===== src/rtl/simple_pkg.sv =====
// Shared types and widths for the SIMPLE 5-stage core: datapath sizes, ALU
// opcodes and the control bundle carried through the ID/EX, EX/MEM and MEM/WB registers.
package simple_pkg;

  localparam int DATA_W  = 16;
  localparam int REG_AW  = 3;
  localparam int ALUOP_W = 4;
  localparam int CNT_W   = 16;

  typedef enum logic [ALUOP_W-1:0] {
    ALU_ADD   = 4'd0,
    ALU_SUB   = 4'd1,
    ALU_AND   = 4'd2,
    ALU_OR    = 4'd3,
    ALU_XOR   = 4'd4,
    ALU_SLT   = 4'd5,
    ALU_SLL   = 4'd6,
    ALU_SRL   = 4'd7,
    ALU_PASSB = 4'd8
  } alu_op_e;

  typedef struct packed {
    logic               regwrite;
    logic               memread;
    logic               memwrite;
    logic               alusrc;
    logic [ALUOP_W-1:0] aluop;
  } ctrl_t;

  typedef struct packed {
    logic              valid;
    logic [REG_AW-1:0] ra;
    logic [REG_AW-1:0] rb;
    logic [REG_AW-1:0] rd;
    logic [DATA_W-1:0] rdataA;
    logic [DATA_W-1:0] rdataB;
    logic [DATA_W-1:0] imm;
    ctrl_t             ctrl;
  } idExT;

  localparam idExT ID_EX_BUBBLE = '0;

  // Strip every side effect so a non-instruction can never write state or forward.
  function automatic ctrl_t killCtrl(input ctrl_t c);
    ctrl_t k;
    k          = c;
    k.regwrite = 1'b0;
    k.memread  = 1'b0;
    k.memwrite = 1'b0;
    return k;
  endfunction

endpackage


===== src/rtl/id_ex_stage_if.sv =====
// ID-side inputs and EX-side outputs of the ID/EX register; master drives ID,
// slave is the pipeline register itself.
interface id_ex_stage_if;
  import simple_pkg::*;

  logic               hold;
  logic               flush;
  logic               id_valid;
  logic [REG_AW-1:0]  id_ra;
  logic [REG_AW-1:0]  id_rb;
  logic [REG_AW-1:0]  id_rd;
  logic               id_use_ra;
  logic               id_use_rb;
  logic [DATA_W-1:0]  id_rdata_a;
  logic [DATA_W-1:0]  id_rdata_b;
  logic [DATA_W-1:0]  id_imm;
  logic               id_regwrite;
  logic               id_memread;
  logic               id_memwrite;
  logic               id_alusrc;
  logic [ALUOP_W-1:0] id_aluop;

  logic               load_use_stall;
  logic               ex_valid;
  logic [REG_AW-1:0]  ex_ra;
  logic [REG_AW-1:0]  ex_rb;
  logic [REG_AW-1:0]  ex_rd;
  logic [DATA_W-1:0]  ex_rdata_a;
  logic [DATA_W-1:0]  ex_rdata_b;
  logic [DATA_W-1:0]  ex_imm;
  logic               ex_regwrite;
  logic               ex_memread;
  logic               ex_memwrite;
  logic               ex_alusrc;
  logic [ALUOP_W-1:0] ex_aluop;
  logic [CNT_W-1:0]   bubble_cnt;

  modport master (
    output hold, flush, id_valid, id_ra, id_rb, id_rd, id_use_ra, id_use_rb,
           id_rdata_a, id_rdata_b, id_imm, id_regwrite, id_memread,
           id_memwrite, id_alusrc, id_aluop,
    input  load_use_stall, ex_valid, ex_ra, ex_rb, ex_rd, ex_rdata_a,
           ex_rdata_b, ex_imm, ex_regwrite, ex_memread, ex_memwrite,
           ex_alusrc, ex_aluop, bubble_cnt
  );

  modport slave (
    input  hold, flush, id_valid, id_ra, id_rb, id_rd, id_use_ra, id_use_rb,
           id_rdata_a, id_rdata_b, id_imm, id_regwrite, id_memread,
           id_memwrite, id_alusrc, id_aluop,
    output load_use_stall, ex_valid, ex_ra, ex_rb, ex_rd, ex_rdata_a,
           ex_rdata_b, ex_imm, ex_regwrite, ex_memread, ex_memwrite,
           ex_alusrc, ex_aluop, bubble_cnt
  );

endinterface


===== src/rtl/load_use_detect.sv =====
// Combinational load-use hazard compare: a load in EX whose destination is
// read by the valid instruction in ID.
module load_use_detect
  import simple_pkg::*;
(
  input  logic              exValid,
  input  logic              exMemread,
  input  logic              exRegwrite,
  input  logic [REG_AW-1:0] exRd,
  input  logic              idValid,
  input  logic [REG_AW-1:0] idRa,
  input  logic [REG_AW-1:0] idRb,
  input  logic              idUseRa,
  input  logic              idUseRb,
  output logic              stall
);

  logic loadInEx;
  logic raHit;
  logic rbHit;

  assign loadInEx = exValid & exMemread & exRegwrite;
  assign raHit    = idUseRa & (idRa == exRd);
  assign rbHit    = idUseRb & (idRb == exRd);
  assign stall    = loadInEx & idValid & (raHit | rbHit);

endmodule


===== src/rtl/id_ex_stage.sv =====
// ID/EX pipeline register with load-use interlock and a saturating count of
// inserted bubbles (flush or stall).
module id_ex_stage
  import simple_pkg::*;
(
  input logic          clk,
  input logic          rst_n,
  id_ex_stage_if.slave bus
);

  localparam logic [CNT_W-1:0] CNT_MAX = '1;

  idExT             exQ;
  idExT             idIn;
  ctrl_t            idCtrl;
  logic             stall;
  logic             loadBubble;
  logic [CNT_W-1:0] bubbleCnt;

  // NOTE: every variable assigned in always_comb gets a default first so no latch can be inferred.
  always_comb begin
    idCtrl          = '0;
    idCtrl.regwrite = bus.id_regwrite;
    idCtrl.memread  = bus.id_memread;
    idCtrl.memwrite = bus.id_memwrite;
    idCtrl.alusrc   = bus.id_alusrc;
    idCtrl.aluop    = bus.id_aluop;

    idIn        = ID_EX_BUBBLE;
    idIn.valid  = bus.id_valid;
    idIn.ra     = bus.id_ra;
    idIn.rb     = bus.id_rb;
    idIn.rd     = bus.id_rd;
    idIn.rdataA = bus.id_rdata_a;
    idIn.rdataB = bus.id_rdata_b;
    idIn.imm    = bus.id_imm;
    idIn.ctrl   = bus.id_valid ? idCtrl : killCtrl(idCtrl);
  end

  load_use_detect u_detect (
    .exValid    (exQ.valid),
    .exMemread  (exQ.ctrl.memread),
    .exRegwrite (exQ.ctrl.regwrite),
    .exRd       (exQ.rd),
    .idValid    (bus.id_valid),
    .idRa       (bus.id_ra),
    .idRb       (bus.id_rb),
    .idUseRa    (bus.id_use_ra),
    .idUseRb    (bus.id_use_rb),
    .stall      (stall)
  );

  // Flush and stall together still collapse into a single bubble.
  assign loadBubble = bus.flush | stall;

  // NOTE: state registers update with non-blocking assignments so every flop samples pre-edge values.
  always_ff @(posedge clk or negedge rst_n) begin
    if (!rst_n) begin
      exQ       <= ID_EX_BUBBLE;
      bubbleCnt <= '0;
    end else if (!bus.hold) begin
      if (loadBubble) begin
        exQ <= ID_EX_BUBBLE;
        if (bubbleCnt != CNT_MAX) bubbleCnt <= bubbleCnt + 1'b1;
      end else begin
        exQ <= idIn;
      end
    end
  end

  assign bus.load_use_stall = stall;
  assign bus.ex_valid       = exQ.valid;
  assign bus.ex_ra          = exQ.ra;
  assign bus.ex_rb          = exQ.rb;
  assign bus.ex_rd          = exQ.rd;
  assign bus.ex_rdata_a     = exQ.rdataA;
  assign bus.ex_rdata_b     = exQ.rdataB;
  assign bus.ex_imm         = exQ.imm;
  assign bus.ex_regwrite    = exQ.ctrl.regwrite;
  assign bus.ex_memread     = exQ.ctrl.memread;
  assign bus.ex_memwrite    = exQ.ctrl.memwrite;
  assign bus.ex_alusrc      = exQ.ctrl.alusrc;
  assign bus.ex_aluop       = exQ.ctrl.aluop;
  assign bus.bubble_cnt     = bubbleCnt;

endmodule


===== src/flat_wrapper.sv =====
// flat-port wrapper written by rule: the top's interface ports become plain ports
module id_ex_stage_flat import simple_pkg::*;
  (clk, rst_n, bus_hold, bus_flush, bus_id_valid, bus_id_ra, bus_id_rb, bus_id_rd, bus_id_use_ra, bus_id_use_rb, bus_id_rdata_a, bus_id_rdata_b, bus_id_imm, bus_id_regwrite, bus_id_memread, bus_id_memwrite, bus_id_alusrc, bus_id_aluop, bus_load_use_stall, bus_ex_valid, bus_ex_ra, bus_ex_rb, bus_ex_rd, bus_ex_rdata_a, bus_ex_rdata_b, bus_ex_imm, bus_ex_regwrite, bus_ex_memread, bus_ex_memwrite, bus_ex_alusrc, bus_ex_aluop, bus_bubble_cnt);
  id_ex_stage_if bus_i ();
  input logic clk;
  input logic rst_n;
  input wire logic [$bits(bus_i.hold)-1:0] bus_hold;
  input wire logic [$bits(bus_i.flush)-1:0] bus_flush;
  input wire logic [$bits(bus_i.id_valid)-1:0] bus_id_valid;
  input wire logic [$bits(bus_i.id_ra)-1:0] bus_id_ra;
  input wire logic [$bits(bus_i.id_rb)-1:0] bus_id_rb;
  input wire logic [$bits(bus_i.id_rd)-1:0] bus_id_rd;
  input wire logic [$bits(bus_i.id_use_ra)-1:0] bus_id_use_ra;
  input wire logic [$bits(bus_i.id_use_rb)-1:0] bus_id_use_rb;
  input wire logic [$bits(bus_i.id_rdata_a)-1:0] bus_id_rdata_a;
  input wire logic [$bits(bus_i.id_rdata_b)-1:0] bus_id_rdata_b;
  input wire logic [$bits(bus_i.id_imm)-1:0] bus_id_imm;
  input wire logic [$bits(bus_i.id_regwrite)-1:0] bus_id_regwrite;
  input wire logic [$bits(bus_i.id_memread)-1:0] bus_id_memread;
  input wire logic [$bits(bus_i.id_memwrite)-1:0] bus_id_memwrite;
  input wire logic [$bits(bus_i.id_alusrc)-1:0] bus_id_alusrc;
  input wire logic [$bits(bus_i.id_aluop)-1:0] bus_id_aluop;
  output wire logic [$bits(bus_i.load_use_stall)-1:0] bus_load_use_stall;
  output wire logic [$bits(bus_i.ex_valid)-1:0] bus_ex_valid;
  output wire logic [$bits(bus_i.ex_ra)-1:0] bus_ex_ra;
  output wire logic [$bits(bus_i.ex_rb)-1:0] bus_ex_rb;
  output wire logic [$bits(bus_i.ex_rd)-1:0] bus_ex_rd;
  output wire logic [$bits(bus_i.ex_rdata_a)-1:0] bus_ex_rdata_a;
  output wire logic [$bits(bus_i.ex_rdata_b)-1:0] bus_ex_rdata_b;
  output wire logic [$bits(bus_i.ex_imm)-1:0] bus_ex_imm;
  output wire logic [$bits(bus_i.ex_regwrite)-1:0] bus_ex_regwrite;
  output wire logic [$bits(bus_i.ex_memread)-1:0] bus_ex_memread;
  output wire logic [$bits(bus_i.ex_memwrite)-1:0] bus_ex_memwrite;
  output wire logic [$bits(bus_i.ex_alusrc)-1:0] bus_ex_alusrc;
  output wire logic [$bits(bus_i.ex_aluop)-1:0] bus_ex_aluop;
  output wire logic [$bits(bus_i.bubble_cnt)-1:0] bus_bubble_cnt;
  assign bus_i.hold = bus_hold;
  assign bus_i.flush = bus_flush;
  assign bus_i.id_valid = bus_id_valid;
  assign bus_i.id_ra = bus_id_ra;
  assign bus_i.id_rb = bus_id_rb;
  assign bus_i.id_rd = bus_id_rd;
  assign bus_i.id_use_ra = bus_id_use_ra;
  assign bus_i.id_use_rb = bus_id_use_rb;
  assign bus_i.id_rdata_a = bus_id_rdata_a;
  assign bus_i.id_rdata_b = bus_id_rdata_b;
  assign bus_i.id_imm = bus_id_imm;
  assign bus_i.id_regwrite = bus_id_regwrite;
  assign bus_i.id_memread = bus_id_memread;
  assign bus_i.id_memwrite = bus_id_memwrite;
  assign bus_i.id_alusrc = bus_id_alusrc;
  assign bus_i.id_aluop = bus_id_aluop;
  assign bus_load_use_stall = bus_i.load_use_stall;
  assign bus_ex_valid = bus_i.ex_valid;
  assign bus_ex_ra = bus_i.ex_ra;
  assign bus_ex_rb = bus_i.ex_rb;
  assign bus_ex_rd = bus_i.ex_rd;
  assign bus_ex_rdata_a = bus_i.ex_rdata_a;
  assign bus_ex_rdata_b = bus_i.ex_rdata_b;
  assign bus_ex_imm = bus_i.ex_imm;
  assign bus_ex_regwrite = bus_i.ex_regwrite;
  assign bus_ex_memread = bus_i.ex_memread;
  assign bus_ex_memwrite = bus_i.ex_memwrite;
  assign bus_ex_alusrc = bus_i.ex_alusrc;
  assign bus_ex_aluop = bus_i.ex_aluop;
  assign bus_bubble_cnt = bus_i.bubble_cnt;
  id_ex_stage u_core (.clk(clk), .rst_n(rst_n), .bus(bus_i));
endmodule

===== config.mk =====
export PLATFORM = ihp-sg13g2
export DESIGN_NAME = id_ex_stage_flat
export DESIGN_NICKNAME = d
export VERILOG_FILES = /design/src/rtl/simple_pkg.sv /design/src/rtl/id_ex_stage_if.sv /design/src/rtl/load_use_detect.sv /design/src/rtl/id_ex_stage.sv /design/src/flat_wrapper.sv
export SDC_FILE = /design/constraint.sdc
export NUM_CORES = 1
export LEC_CHECK = 0
export ABC_AREA = 1
export BUFFER_PORTS_ARGS = -buffer_cell sg13g2_buf_2
export CAP_MARGIN = 15
export CORE_AREA = 35 35 187 190
export CTS_CLUSTER_DIAMETER = 60
export DETAILED_ROUTE_END_ITERATION = 6
export DIE_AREA = 0 0 222 225
export HOLD_SLACK_MARGIN = 0.12
export PLACE_DENSITY = 0.56
export SETUP_SLACK_MARGIN = 0.05
export SLEW_MARGIN = 10
export SYNTH_ARGS = -nofsm -noshare
export SYNTH_HDL_FRONTEND = slang
export SYNTH_SLANG_ARGS = --single-unit
export TNS_END_PERCENT = 1

===== constraint.sdc =====
create_clock -name clk -period 4.25 [get_ports clk]
set_input_delay 0.6375 -clock clk [delete_from_list [all_inputs] [get_ports clk]]
set_output_delay 0.6375 -clock clk [all_outputs]
set_load 0.005 [all_outputs]

* Yosys cells after proc, flatten, opt, wreduce, memory -nomap -nowiden *
Index checks and enable logic that the tools add are counted.

storage, ports and cells
  memory bits (read-only) = 0
  word-level logic and storage cells = 29
  register bits = 82
  input port bits = 72
  bits in writable memories = 0
  bits in latches = 0
  output and inout bits = 83
  memories kept = 0

cells by class
  shifts and indexed selects = 0
  bitwise logic cells = 9
  $lt $le $gt $ge = 0
  multipliers = 0
  reduce and logical (&&, ||, !) cells = 1
  muxes and demuxes = 2
  divide/modulo/power cells = 0
  add/subtract/negate cells = 1
  eq/ne operators = 3

operators by type and width
  operator                                                          number
  66-bit two-way mux                                                1
  16-bit by 1-bit adder with 16-bit output (second input constant)  1
  16-bit inequality test (second input constant)                    1
  8-bit two-way mux                                                 1
  1-bit AND                                                         6
  3-bit == test                                                     2
  3-bit AND reduction                                               1
  1-bit bitwise OR                                                  2
  1-bit inverter                                                    1

* Longest topological paths before layout *
Gate-level depths: netlist (run 1).

  depth after elaboration = 6
  mapped depth = 11
  mapped depth without buffers = 11

* Cells and area by module *
Synthesis (run 1) repeated with hierarchy kept, for this count alone.

unflattened totals
  cells, all modules = 415
  area total of the unflattened synthesis = 6818.5 µm²

by module, submodules not included
  module           cells an instance  seq. area each (µm²)  area each (µm²)  times used
  id_ex_stage      398                4017.1                6648.0           1
  load_use_detect  17                 0.0                   170.6            1

* Least setup slack after synthesis (run 1) *
Ideal clock, no wire load.

  kind = input-to-reg
  start point = in bus_id_ra[0]
  end point = reg u_core.exQ, in the netlist u_core.bus.ex_imm[1]
  setup time = 0.128 ns
  arrival time = 1.519 ns
  buffers on the path = 2
  path slack = 2.603 ns
  cell stages on the path = 10
  data required time = 4.122 ns
  path through = xnor2_1 > nand4_1 > nand2_1 > nand2b_1 > nand2b_1 > inv_1 > buf_1 > buf_1 > nand3_1 > o21ai_1

on the way
  word-level cells in the longest chain between the ends = 6

ends and longest elaborated chain
  what                    line                   RTL
  start: declaration      flat_wrapper.sv:10     input wire logic [$bits(bus_i.id_ra)-1:0] bus_id_ra;
  3-bit == test           load_use_detect.sv:23  assign raHit = idUseRa & (idRa == exRd);
  1-bit AND               load_use_detect.sv:23
  1-bit bitwise OR        load_use_detect.sv:25  assign stall = loadInEx & idValid & (raHit | rbHit);
  1-bit AND               load_use_detect.sv:25
  1-bit bitwise OR        id_ex_stage.sv:54      assign loadBubble = bus.flush | stall;
  66-bit two-way mux      id_ex_stage.sv:62      if (loadBubble) begin
  end signal: assignment  id_ex_stage.sv:66      exQ <= idIn;
  end: declaration        id_ex_stage.sv:13      idExT exQ;

Every way passes these cells.
A chain may end at the register's enable or synchronous reset.

* Worst setup path after layout (run 1) *
  start point = in bus_id_ra[2]
  end point = reg u_core.exQ, in the netlist u_core.bus.ex_imm[0]

The elaborated chain is that of the path after synthesis.

==> results of run 1 <==
==> state kept, by name, indices dropped and copies added, names as in the netlist, 3 cells and up <==
name	cells
u_core.bus.ex_rdata_b	16
u_core.bus.ex_rdata_a	16
u_core.bus.ex_ra	3
u_core.bus.ex_aluop	4
u_core.bus.ex_rb	3
u_core.bus.bubble_cnt	16
u_core.bus.ex_rd	3
u_core.bus.ex_imm	16
==> power groups by stage <==
stage	Clock (W)	Combinational [W]	Sequential [W]
6_report	0.000829	0.000181	0.00115
5_1_grt	0.000879	0.000204	0.00116
4_1_cts	0.000847	0.000186	0.00115
3_5_place_dp	0	0.000185	0.00116
3_3_place_gp	0	0.000183	0.00116
2_1_floorplan	0	0.0000690	0.00116
==> layout by cell type (no fill, tap or decap), drive strengths merged <==
cell / n
buf: 217
inv: 92
dfrbpq: 82
nand3: 76
o21ai: 67
nand2: 50
xnor2: 10
nor3: 9
nor2: 7
nand4: 5
nand2b: 2
and2: 2
nand3b: 2
xor2: 2
a21oi: 1
==> worst paths after layout <==
kind                                                       from                                     to  cells past startpoint
min reg2reg                     u_core.bus.ex_ra[2]$_DFFE_PN0N_        u_core.bus.ex_ra[2]$_DFFE_PN0N_                      2
min in group asynchronous                                 rst_n  u_core.bus.ex_rdata_a[15]$_DFFE_PN0N_                      1
max in group asynchronous                                 rst_n     u_core.bus.ex_aluop[0]$_DFFE_PN0N_                      5
min                             u_core.bus.ex_ra[2]$_DFFE_PN0N_        u_core.bus.ex_ra[2]$_DFFE_PN0N_                      2
max reg2reg                u_core.bus.bubble_cnt[0]$_DFFE_PN0P_   u_core.bus.bubble_cnt[1]$_DFFE_PN0P_                     12
max                                                bus_id_ra[2]       u_core.bus.ex_imm[0]$_DFFE_PN0N_                     12
==> cells by family (layout without fill, tap and decap cells) <==
group | count (synthesis) | in the layout | share of synthesized area [%]
AND/OR/NAND/NOR | 153 | 153 | 19.75
XOR/XNOR | 12 | 12 | 2.573
AO/OA/AOI/OAI | 68 | 68 | 9.113
buffers and inverters | 101 | 309 | 9.220
flip-flops | 82 | 82 | 59.34
==> worst reg2reg max path: stages, from the launching register on <==
cell and delay, ns:
dfrbpq_1 0.25, nand2_2 0.11, nor3_2 0.09, nand3_1 0.17, nor3_2 0.11, nand3_1 0.17, nor3_2 0.15, nand3_1 0.15
buf_1 0.17, buf_1 0.15, buf_1 0.14, nand3_1 0.06, nand2_1 0.05
==> per-layer routing <==
layer / vias to the layer above / global-route usage, %
Metal4: 0 / 0
Metal1: 1812 / -
Metal3: 21 / 7.788
Metal2: 1497 / 12.33
Metal5: - / 0
==> cell type report <==
class,count,area (um2),area share [%]
Clock inverter,14,76.20,0.8343
Clock buffer,17,749.3,8.204
Multi-Input combinational cell,233,2128,23.30
Sequential cell,82,4017,43.98
Timing Repair Buffer,200,1731,18.95
Inverter,78,431.8,4.728
==> stage by stage <==
stage	instance area [um2]	util, %	hold WS [ns]	setup WS, ns	std cells
floorplan	6770	-	0.2759	2.603	416
global placement	8308	36.23	0.2787	2.010	593
detailed placement	8308	36.23	0.2819	1.994	593
CTS	9134	39.83	0.2907	2.308	624
global route	9134	39.83	0.3006	2.132	624
finish	9134	39.83	0.2858	2.338	624
==> results.py, run 1 <==
metrics = {
    "outcome": {
        "status": "finished with violations",
        "violations": "max-fanout violations",
    },
    "global_route": {
        "overflow": 0,
        "grt_start_max_net_pins": 17,
        "grtUsageTotal_pct": 4.928,
        "grt_pass1_vias": 3506,
        "grt_pass1_wl_um": 26700,
        "antenna_found_initial": 0,
    },
    "power": {
        "share_comb_of_total_power_pct": 8.4,
        "clockPowerShare_pct": 38.3,
        "p_sw_w": 0.0003843,
        "swShare_pct": 17.77,
        "p_int_w": 0.001778,
        "vdd_drop_max_uv": 2289,
        "p_leak_nw": 909.5,
        "p_per_area_nw_per_um2": 236.8,
        "finalPower_w": 0.002163,
        "seqPwrFrac_pct": 53.3,
    },
    "die": {
        "nWellTaps": 0,
        "ios": 155,
        "die_w_um": 222,
        "rows": 40,
        "die_h_um": 225,
        "start_util_pct": 29.52,
        "core_um2": 22930,
        "die_area_um2": 49950,
    },
    "timing": {
        "tightest_slew_ns": 0.2339,
        "slew_headroom_pct": 90.67,
        "skew_ns": 0.004743,
        "period_share_pct": 44.99,
        "min_period_ns": 1.912,
        "drv_fanout": 1,
        "rsz0062_at_grt": "no",
        "tns_ns": 0,
        "maxSlewViolCount": 0,
        "hold_violations": 0,
        "setup_violations": 0,
        "max_freq_ghz": 0.5230,
    },
    "logic_synthesis": {
        "syn_avg_cell_area_um2": 16.27,
        "synthFlopType": "dfrbpq_1",
        "synth.distinct_cells": 22,
        "ys_ff_latch": 82,
        "synth_top_cells_by_count": "dfrbpq_1, inv_1, nand3_1",
        "ys_warn_count": 1,
        "ys_seq_area_share_pct": 59.34,
        "synth.most_common_cell": "dfrbpq_1",
        "syn_area_um2": 6770,
        "syn_nets": 488,
        "synth_area_leaders": "dfrbpq_1, nand3_1, o21ai_1, inv_1, nand2_1",
        "synth_top_area_share_pct": 59.34,
        "syn_inst": 416,
        "synth_top_area_cell": "dfrbpq_1",
    },
    "placed_design": {
        "io_buffers": 154,
        "dpl.hpwl_um": 15700,
        "place.gp.congestion": 0.5791,
    },
    "final_layout": {
        "antenna_cells": 0,
        "final_nets": 684,
        "nFillCells": 1472,
        "drive_above_1_share_pct": 28.69,
        "area_growth_pct": 34.92,
    },
    "worst_setup_path": {
        "path_delay_family": "buffers and inverters",
        "path_buf_inv": 5,
        "path_cells": "buf_2, xnor2_1, nand4_1, nand2_1, nand2b_1, nand2b_1, inv_1, buf_1, buf_1, buf_1, nand3_1, o21ai_1",
        "ff2ff_setup_slack_ns": 2.36,
        "arrival_ns": 2.08,
        "critPathKind": "primary input to flop",
        "required_ns": 4.42,
        "endpoint_kind": "flop",
        "slowest_delay_ns": 0.20,
        "cp-start-kind": "primary input",
        "cp_common_cell": "buf_1",
        "crit_path_max_fanout": 8,
        "critPathSlowestCell": "buf_1",
    },
    "clock_tree": {
        "clk_pin_slew_ns": 0.03,
        "cts.sinks": 82,
        "insertion_delay_ns": 0.29,
        "cts-resized-gates": 0,
        "clock_path_buffers": 2,
        "cts_tree": "built",
        "post-cts-setup-buffers": 0,
        "cts_hold_buf": 0,
        "cts_buffers": 17,
        "root_buffer": "buf_8",
        "htreeDepth": 4,
    },
    "drt": {
        "first_iter_violations": 157,
        "drt_wl_total_um": 18590,
        "wl_metal2_um": 10280,
        "postRouteAntennaNets": 0,
        "routedWlPerCell_um": 29.79,
        "maxUsedRoutingLayer": "Metal4",
        "wl_metal3_um": 8256,
        "wl_metal4_um": 61,
        "drc": 0,
        "vias_per_cell": 5.337,
        "dr.pass1.iters": 4,
        "vias": 3330,
    },
    "flow_run": {
        "maxCapViolations": 0,
    },
    "min_path": {
        "holdCritPathClass": "flop to flop",
    },
}
Power figures use the tool's default switching activity.
==> run 2: changes to the inputs <==
--- a/config.mk
+++ b/config.mk
@@ -13,7 +13,7 @@
 export DETAILED_ROUTE_END_ITERATION = 6
 export DIE_AREA = 0 0 222 225
 export HOLD_SLACK_MARGIN = 0.12
-export PLACE_DENSITY = 0.56
+export PLACE_DENSITY = 0.58
 export SETUP_SLACK_MARGIN = 0.05
 export SLEW_MARGIN = 10
 export SYNTH_ARGS = -nofsm -noshare
==> constraint.sdc (replaced) <==
create_clock -name clk -period 1.7 [get_ports clk]
set_input_delay 0.255 -clock clk [delete_from_list [all_inputs] [get_ports clk]]
set_output_delay 0.255 -clock clk [all_outputs]
set_load 0.005 [all_outputs]
==> run 2 against run 1 <==
Compared with the run above:
- the flow still finishes with violations (max-fanout violations)
- non-clock buffer count is 62 higher
- cell count is 9.9% higher
- register-to-register slack worse by 2.2 ns
- via count is 8.7% higher
- first-iteration DRC count is 11% lower
- clock skew is 0.0043 ns higher
- setup slack worse by 2.2 ns
- critical endpoint is now u_core.bus.bubble_cnt[2]$_DFFE_PN0P_
- largest cell class unchanged
- largest power group unchanged
==> results.py, run 2 (synthesis gave the netlist of run 1 again) <==
metrics = {
    "placed_design": {
        "io_buffers": 154,
        "dpl_cell_area_um2": 8517,
        "place.gp.congestion": 0.5613,
        "dpl.hpwl_um": 15910,
    },
    "clock_tree": {
        "htreeDepth": 4,
        "clock_path_buffers": 2,
        "cts.sinks": 82,
        "cts_buffers": 17,
        "insertion_delay_ns": 0.30,
        "cts_tree": "built",
        "clk_pin_slew_ns": 0.03,
        "root_buffer": "buf_8",
    },
    "timing": {
        "slew_headroom_pct": 91.43,
        "tightest_slew_ns": 0.2150,
        "skew_ns": 0.009009,
        "hold_slack_ns": 0.1345,
        "setup_violations": 0,
        "drv_fanout": 1,
        "period_share_pct": 92.88,
        "maxSlewViolCount": 0,
        "hold_violations": 0,
        "max_freq_ghz": 0.6333,
        "rsz0062_at_grt": "yes",
        "min_period_ns": 1.579,
    },
    "worst_setup_path": {
        "path_cells": "inv_1, nor3_2, nand3_1, nor3_2, nand3_1, nor3_2, nand3_1, buf_1, buf_2, nand3_1, nand2_1",
        "reg2reg_depth": 11,
        "crit_path_max_fanout": 7,
        "cp.depth": 11,
        "required_ns": 1.88,
        "arrival_ns": 1.76,
        "slowest_delay_ns": 0.23,
        "cp_common_cell": "nand3_1",
        "critPathKind": "flop to flop",
        "path_buf_inv": 3,
        "cp-start-kind": "flop",
        "endpoint_kind": "flop",
        "path_delay_family": "simple AND/OR/NAND/NOR gates",
        "critPathSlowestCell": "dfrbpq_1",
    },
    "die": {
        "start_util_pct": 29.52,
        "nWellTaps": 0,
        "rows": 40,
        "die_h_um": 225,
        "die_area_um2": 49950,
        "core_um2": 22930,
        "die_w_um": 222,
        "ios": 155,
    },
    "min_path": {
        "hold_depth": 3,
        "holdCritPathClass": "primary input to flop",
    },
    "final_layout": {
        "area_growth_pct": 49.64,
        "drive_above_1_share_pct": 28.57,
        "layout_common_cells": "buf_2, inv_1, dfrbpq_1",
        "final_area_um2": 10130,
        "antenna_cells": 0,
        "final_common_cell": "buf_2",
        "final_nets": 746,
        "postLayoutCoreUtil_pct": 44.17,
    },
    "drt": {
        "dr.pass1.iters": 4,
        "first_iter_violations": 140,
        "drc": 0,
        "routedWlPerCell_um": 29.55,
        "vias_per_cell": 5.278,
        "vias": 3621,
        "postRouteAntennaNets": 0,
        "drt_wl_total_um": 20270,
    },
    "power": {
        "p_leak_nw": 874.0,
        "p_per_area_nw_per_um2": 545.3,
        "vdd_drop_max_uv": 9383,
    },
    "flow_run": {
        "maxCapViolations": 0,
    },
    "outcome": {
        "status": "finished with violations",
        "violations": "max-fanout violations",
    },
    "global_route": {
        "grt_pass1_wl_um": 28860,
        "antenna_found_initial": 0,
        "grtUsageTotal_pct": 5.335,
        "grt_start_max_net_pins": 17,
        "overflow": 0,
        "grt_pass1_vias": 3861,
    },
}
==> run 2: changes by cell type in the layout (fill, tap and decap cells not counted), sizes merged <==
| cell | change |
|---|---|
| dlygate4sd3 | +47 |
| buf | +15 |
==> run 2: routing by layer <==
metal / GRT usage [%] / wire, um / vias to the layer above / part of all wire [%]
Metal5: 0 / 0 / - / 0
Metal4: 0 / 92 / 0 / 0.45
Metal1: - / - / 1939 / -
Metal2: 12.97 / 11140 / 1663 / 55
Metal3: 8.738 / 9039 / 19 / 45
==> run 2: repair_timing <==
action	CTS	global route
setup buffers	0	2
hold buffers	47	0
setup endpoints to repair	0	38
gates resized for setup	0	3
hold endpoints to repair	47	0
==> run 2: final timing paths <==
check,from,endpoint,slack (ns)
worst max-delay path,u_core.bus.bubble_cnt[2]$_DFFE_PN0P_,u_core.bus.bubble_cnt[2]$_DFFE_PN0P_,0.12
worst min-delay path,bus_id_regwrite,u_core.bus.ex_regwrite$_DFFE_PN0N_,0.13
worst max register to register,u_core.bus.bubble_cnt[2]$_DFFE_PN0P_,u_core.bus.bubble_cnt[2]$_DFFE_PN0P_,0.12
worst min register to register,u_core.bus.ex_ra[0]$_DFFE_PN0N_,u_core.bus.ex_ra[0]$_DFFE_PN0N_,0.29
max in group asynchronous,rst_n,u_core.bus.ex_rdata_b[8]$_DFFE_PN0N_,1.01
min in group asynchronous,rst_n,u_core.bus.bubble_cnt[8]$_DFFE_PN0P_,0.22
==> run 2: layout make-up <==
type	count	area, um2
Fill cell	1396	12800
Sequential cell	82	4019
Timing Repair Buffer	262	2723
Multi-Input combinational cell	233	2128
Clock buffer	17	749.3
Inverter	78	433.6
Clock inverter	14	76.20
==> run 2: worst register-to-register path, stage by stage, from the launching register on <==
cell and delay (ns):
dfrbpq_1 0.23, inv_1 0.06, nor3_2 0.10, nand3_1 0.12
nor3_2 0.10, nand3_1 0.16, nor3_2 0.16, nand3_1 0.17
buf_1 0.13, buf_2 0.12, nand3_1 0.05, nand2_1 0.06
==> run 2: through the flow <==
step           power (W)  setup slack, ns    TNS, ns  instances
6_report        0.005523           0.1210          0        686
4_1_cts         0.005579          0.06755          0        684
3_3_place_gp    0.003385          0.09534          0        606
3_5_place_dp    0.003391          0.06824          0        606
5_1_grt         0.005729        -0.005933  -0.005933        686
2_1_floorplan   0.003066           0.3286          0        416
==> run 2: power breakdown <==
part	internal (W)	switching (W)
sequential	0.00280	0.0000747
clock	0.00143	0.000662
combinational	0.000286	0.000263
total	0.00452	0.00100
==> run 3: changes to the inputs <==
--- a/config.mk
+++ b/config.mk
@@ -12,8 +12,9 @@
 export CTS_CLUSTER_DIAMETER = 60
 export DETAILED_ROUTE_END_ITERATION = 6
 export DIE_AREA = 0 0 222 225
+export GPL_TIMING_DRIVEN = 0
 export HOLD_SLACK_MARGIN = 0.12
-export PLACE_DENSITY = 0.58
+export PLACE_DENSITY_LB_ADDON = 0.15
 export SETUP_SLACK_MARGIN = 0.05
 export SLEW_MARGIN = 10
 export SYNTH_ARGS = -nofsm -noshare
==> run 3 against run 2 <==
Compared with the run above:
- worst hold slack got worse by 0.0011 ns
- clock skew increased by 0.0051 ns
- largest cell class unchanged
- critical path type unchanged
- non-clock buffer count increased by 7
- highest routed layer unchanged
- critical path depth decreased by 1
- the run still ends with max-fanout violations unresolved
- largest power group unchanged
- power decreased by 0.11%
==> results.py, run 3 (synthesis gave the netlist of run 1 again) <==
metrics = {
    "die": {
        "die_h_um": 225,
        "nWellTaps": 0,
        "ios": 155,
        "rows": 40,
        "start_util_pct": 29.52,
        "die_area_um2": 49950,
        "die_w_um": 222,
        "core_um2": 22930,
    },
    "clock_tree": {
        "cts_tree": "built",
        "cts_buffers": 17,
        "htreeDepth": 4,
        "cts.sinks": 82,
        "root_buffer": "buf_8",
        "clock_path_buffers": 2,
        "insertion_delay_ns": 0.31,
        "clk_pin_slew_ns": 0.03,
    },
    "drt": {
        "postRouteAntennaNets": 0,
        "routedWlPerCell_um": 30.94,
        "drc": 0,
        "drt_wl_total_um": 21440,
        "first_iter_violations": 139,
        "wl_metal2_um": 11180,
        "wl_metal4_um": 359,
        "wl_metal3_um": 9901,
        "vias_per_cell": 5.312,
        "dr.pass1.iters": 4,
        "vias": 3681,
    },
    "timing": {
        "tightest_slew_ns": 0.2715,
        "setup_ws_ns": 0.1384,
        "max_freq_ghz": 0.6404,
        "setup_violations": 0,
        "rsz0062_at_grt": "yes",
        "skew_ns": 0.01412,
        "min_period_ns": 1.562,
        "tns_ns": 0,
        "period_share_pct": 91.86,
        "hold_violations": 0,
        "drv_fanout": 1,
        "hold_slack_ns": 0.1334,
        "slew_headroom_pct": 89.17,
        "maxSlewViolCount": 0,
    },
    "power": {
        "p_sw_w": 0.0009942,
        "seqPwrFrac_pct": 52.2,
        "clockPowerShare_pct": 37.8,
        "swShare_pct": 18.02,
        "p_int_w": 0.004522,
        "vdd_drop_max_uv": 4636,
        "p_leak_nw": 868.1,
        "share_comb_of_total_power_pct": 10.0,
        "p_per_area_nw_per_um2": 540.6,
    },
    "worst_setup_path": {
        "slowest_delay_ns": 0.25,
        "cp_common_cell": "nand2_1",
        "required_ns": 1.89,
        "endpoint_kind": "flop",
        "critPathSlowestCell": "nand4_1",
        "crit_path_max_fanout": 4,
        "cp-start-kind": "flop",
        "path_cells": "buf_2, nand3_1, nor3_2, nand4_1, nor3_2, nand4_1, nor2_1, nand2_1, nand2_1, nand2_1",
        "critPathKind": "flop to flop",
        "arrival_ns": 1.75,
    },
    "global_route": {
        "grt_pass1_wl_um": 30330,
        "antenna_found_initial": 0,
        "grt_start_max_net_pins": 17,
        "grtUsageTotal_pct": 5.615,
        "grt_pass1_vias": 3872,
        "overflow": 0,
    },
    "final_layout": {
        "drive_above_1_share_pct": 29.15,
        "layout_common_cells": "buf_2, inv_1, dfrbpq_1",
        "final_common_cell": "buf_2",
        "antenna_cells": 0,
        "area_growth_pct": 50.76,
        "nFillCells": 1405,
        "final_nets": 753,
    },
    "placed_design": {
        "place.gp.congestion": 0.5694,
        "dpl.hpwl_um": 17090,
        "io_buffers": 153,
        "dp_slack_ns": -0.3817,
    },
    "outcome": {
        "violations": "max-fanout violations",
        "status": "finished with violations",
    },
    "min_path": {
        "holdCritPathClass": "primary input to flop",
    },
    "flow_run": {
        "maxCapViolations": 0,
    },
}
## run 3: cell types whose count changed in the layout (fill, tap and decap cells not counted), sizes merged
cell and delta:
buf +11, dlygate4sd3 -4
## run 3: what timing repair did
action	in CTS	in global routing
hold buffers	40	3
setup buffers	11	3
endpoints found under the hold margin	40	3
setup endpoints to repair	31	22
gates resized for setup	12	16
pin swaps	2	7
## run 3: metal layers
metal / share of wire, % / global-route usage (%) / vias to the layer above
Metal1: - / - / 1954
Metal2: 52 / 13.17 / 1696
Metal3: 46 / 9.508 / 31
Metal4: 1.7 / 0.1026 / 0
Metal5: 0 / 0 / -
## run 3: worst paths after layout
path                                                 startpoint                               endpoint  slack (ns)  cells after the start
setup / recovery           u_core.bus.bubble_cnt[1]$_DFFE_PN0P_  u_core.bus.bubble_cnt[13]$_DFFE_PN0P_        0.14                     10
hold / removal                                   bus_id_imm[14]      u_core.bus.ex_imm[14]$_DFFE_PN0N_        0.13                      3
setup reg to reg           u_core.bus.bubble_cnt[1]$_DFFE_PN0P_  u_core.bus.bubble_cnt[13]$_DFFE_PN0P_        0.14                     10
hold reg to reg               u_core.bus.ex_imm[14]$_DFFE_PN0N_      u_core.bus.ex_imm[14]$_DFFE_PN0N_        0.29                      2
max in group asynchronous                                 rst_n       u_core.bus.ex_imm[0]$_DFFE_PN0N_        0.68                      5
min in group asynchronous                                 rst_n        u_core.bus.ex_rd[0]$_DFFE_PN0N_        0.28                      2
## run 3: cell type report
class                      count  area [um2]  area share (%)
sequential                    82        4024           39.43
timing repair buffer         246        2564           25.12
multi-input combinational    233        2163           21.19
clock buffer                  17       749.3           7.342
inverter                      78       437.3           4.284
buffer                        23       192.3           1.884
clock inverter                14       76.20          0.7467
## run 3: worst max-delay path: cells and delay by family, from the launching register on
family | cells | cell delay, ns
buf+inv | 1 | 0.10
flops | 1 | 0.19
simple gates | 9 | 1.16
## run 3: power groups by stage
| stage | clock network [W] | logic, W | registers, W |
|---|---|---|---|
| 2_1_floorplan | 0 | 0.000172 | 0.00289 |
| 3_3_place_gp | 0 | 0.000452 | 0.00290 |
| 3_5_place_dp | 0 | 0.000474 | 0.00290 |
| 4_1_cts | 0.00213 | 0.000558 | 0.00288 |
| 5_1_grt | 0.00221 | 0.000621 | 0.00289 |
| 6_report | 0.00209 | 0.000552 | 0.00288 |
## run 3: through the flow
| step | util [%] | std cells | instance area (um2) | total power [W] |
|---|---|---|---|---|
| floorplan | - | 416 | 6770 | 0.003066 |
| global route | 44.50 | 693 | 10210 | 0.005724 |
| global placement | 35.57 | 569 | 8158 | 0.003354 |
| detailed placement | 36.74 | 606 | 8426 | 0.003378 |
| finish | 44.50 | 693 | 10210 | 0.005517 |
| CTS | 43.69 | 688 | 10020 | 0.005563 |
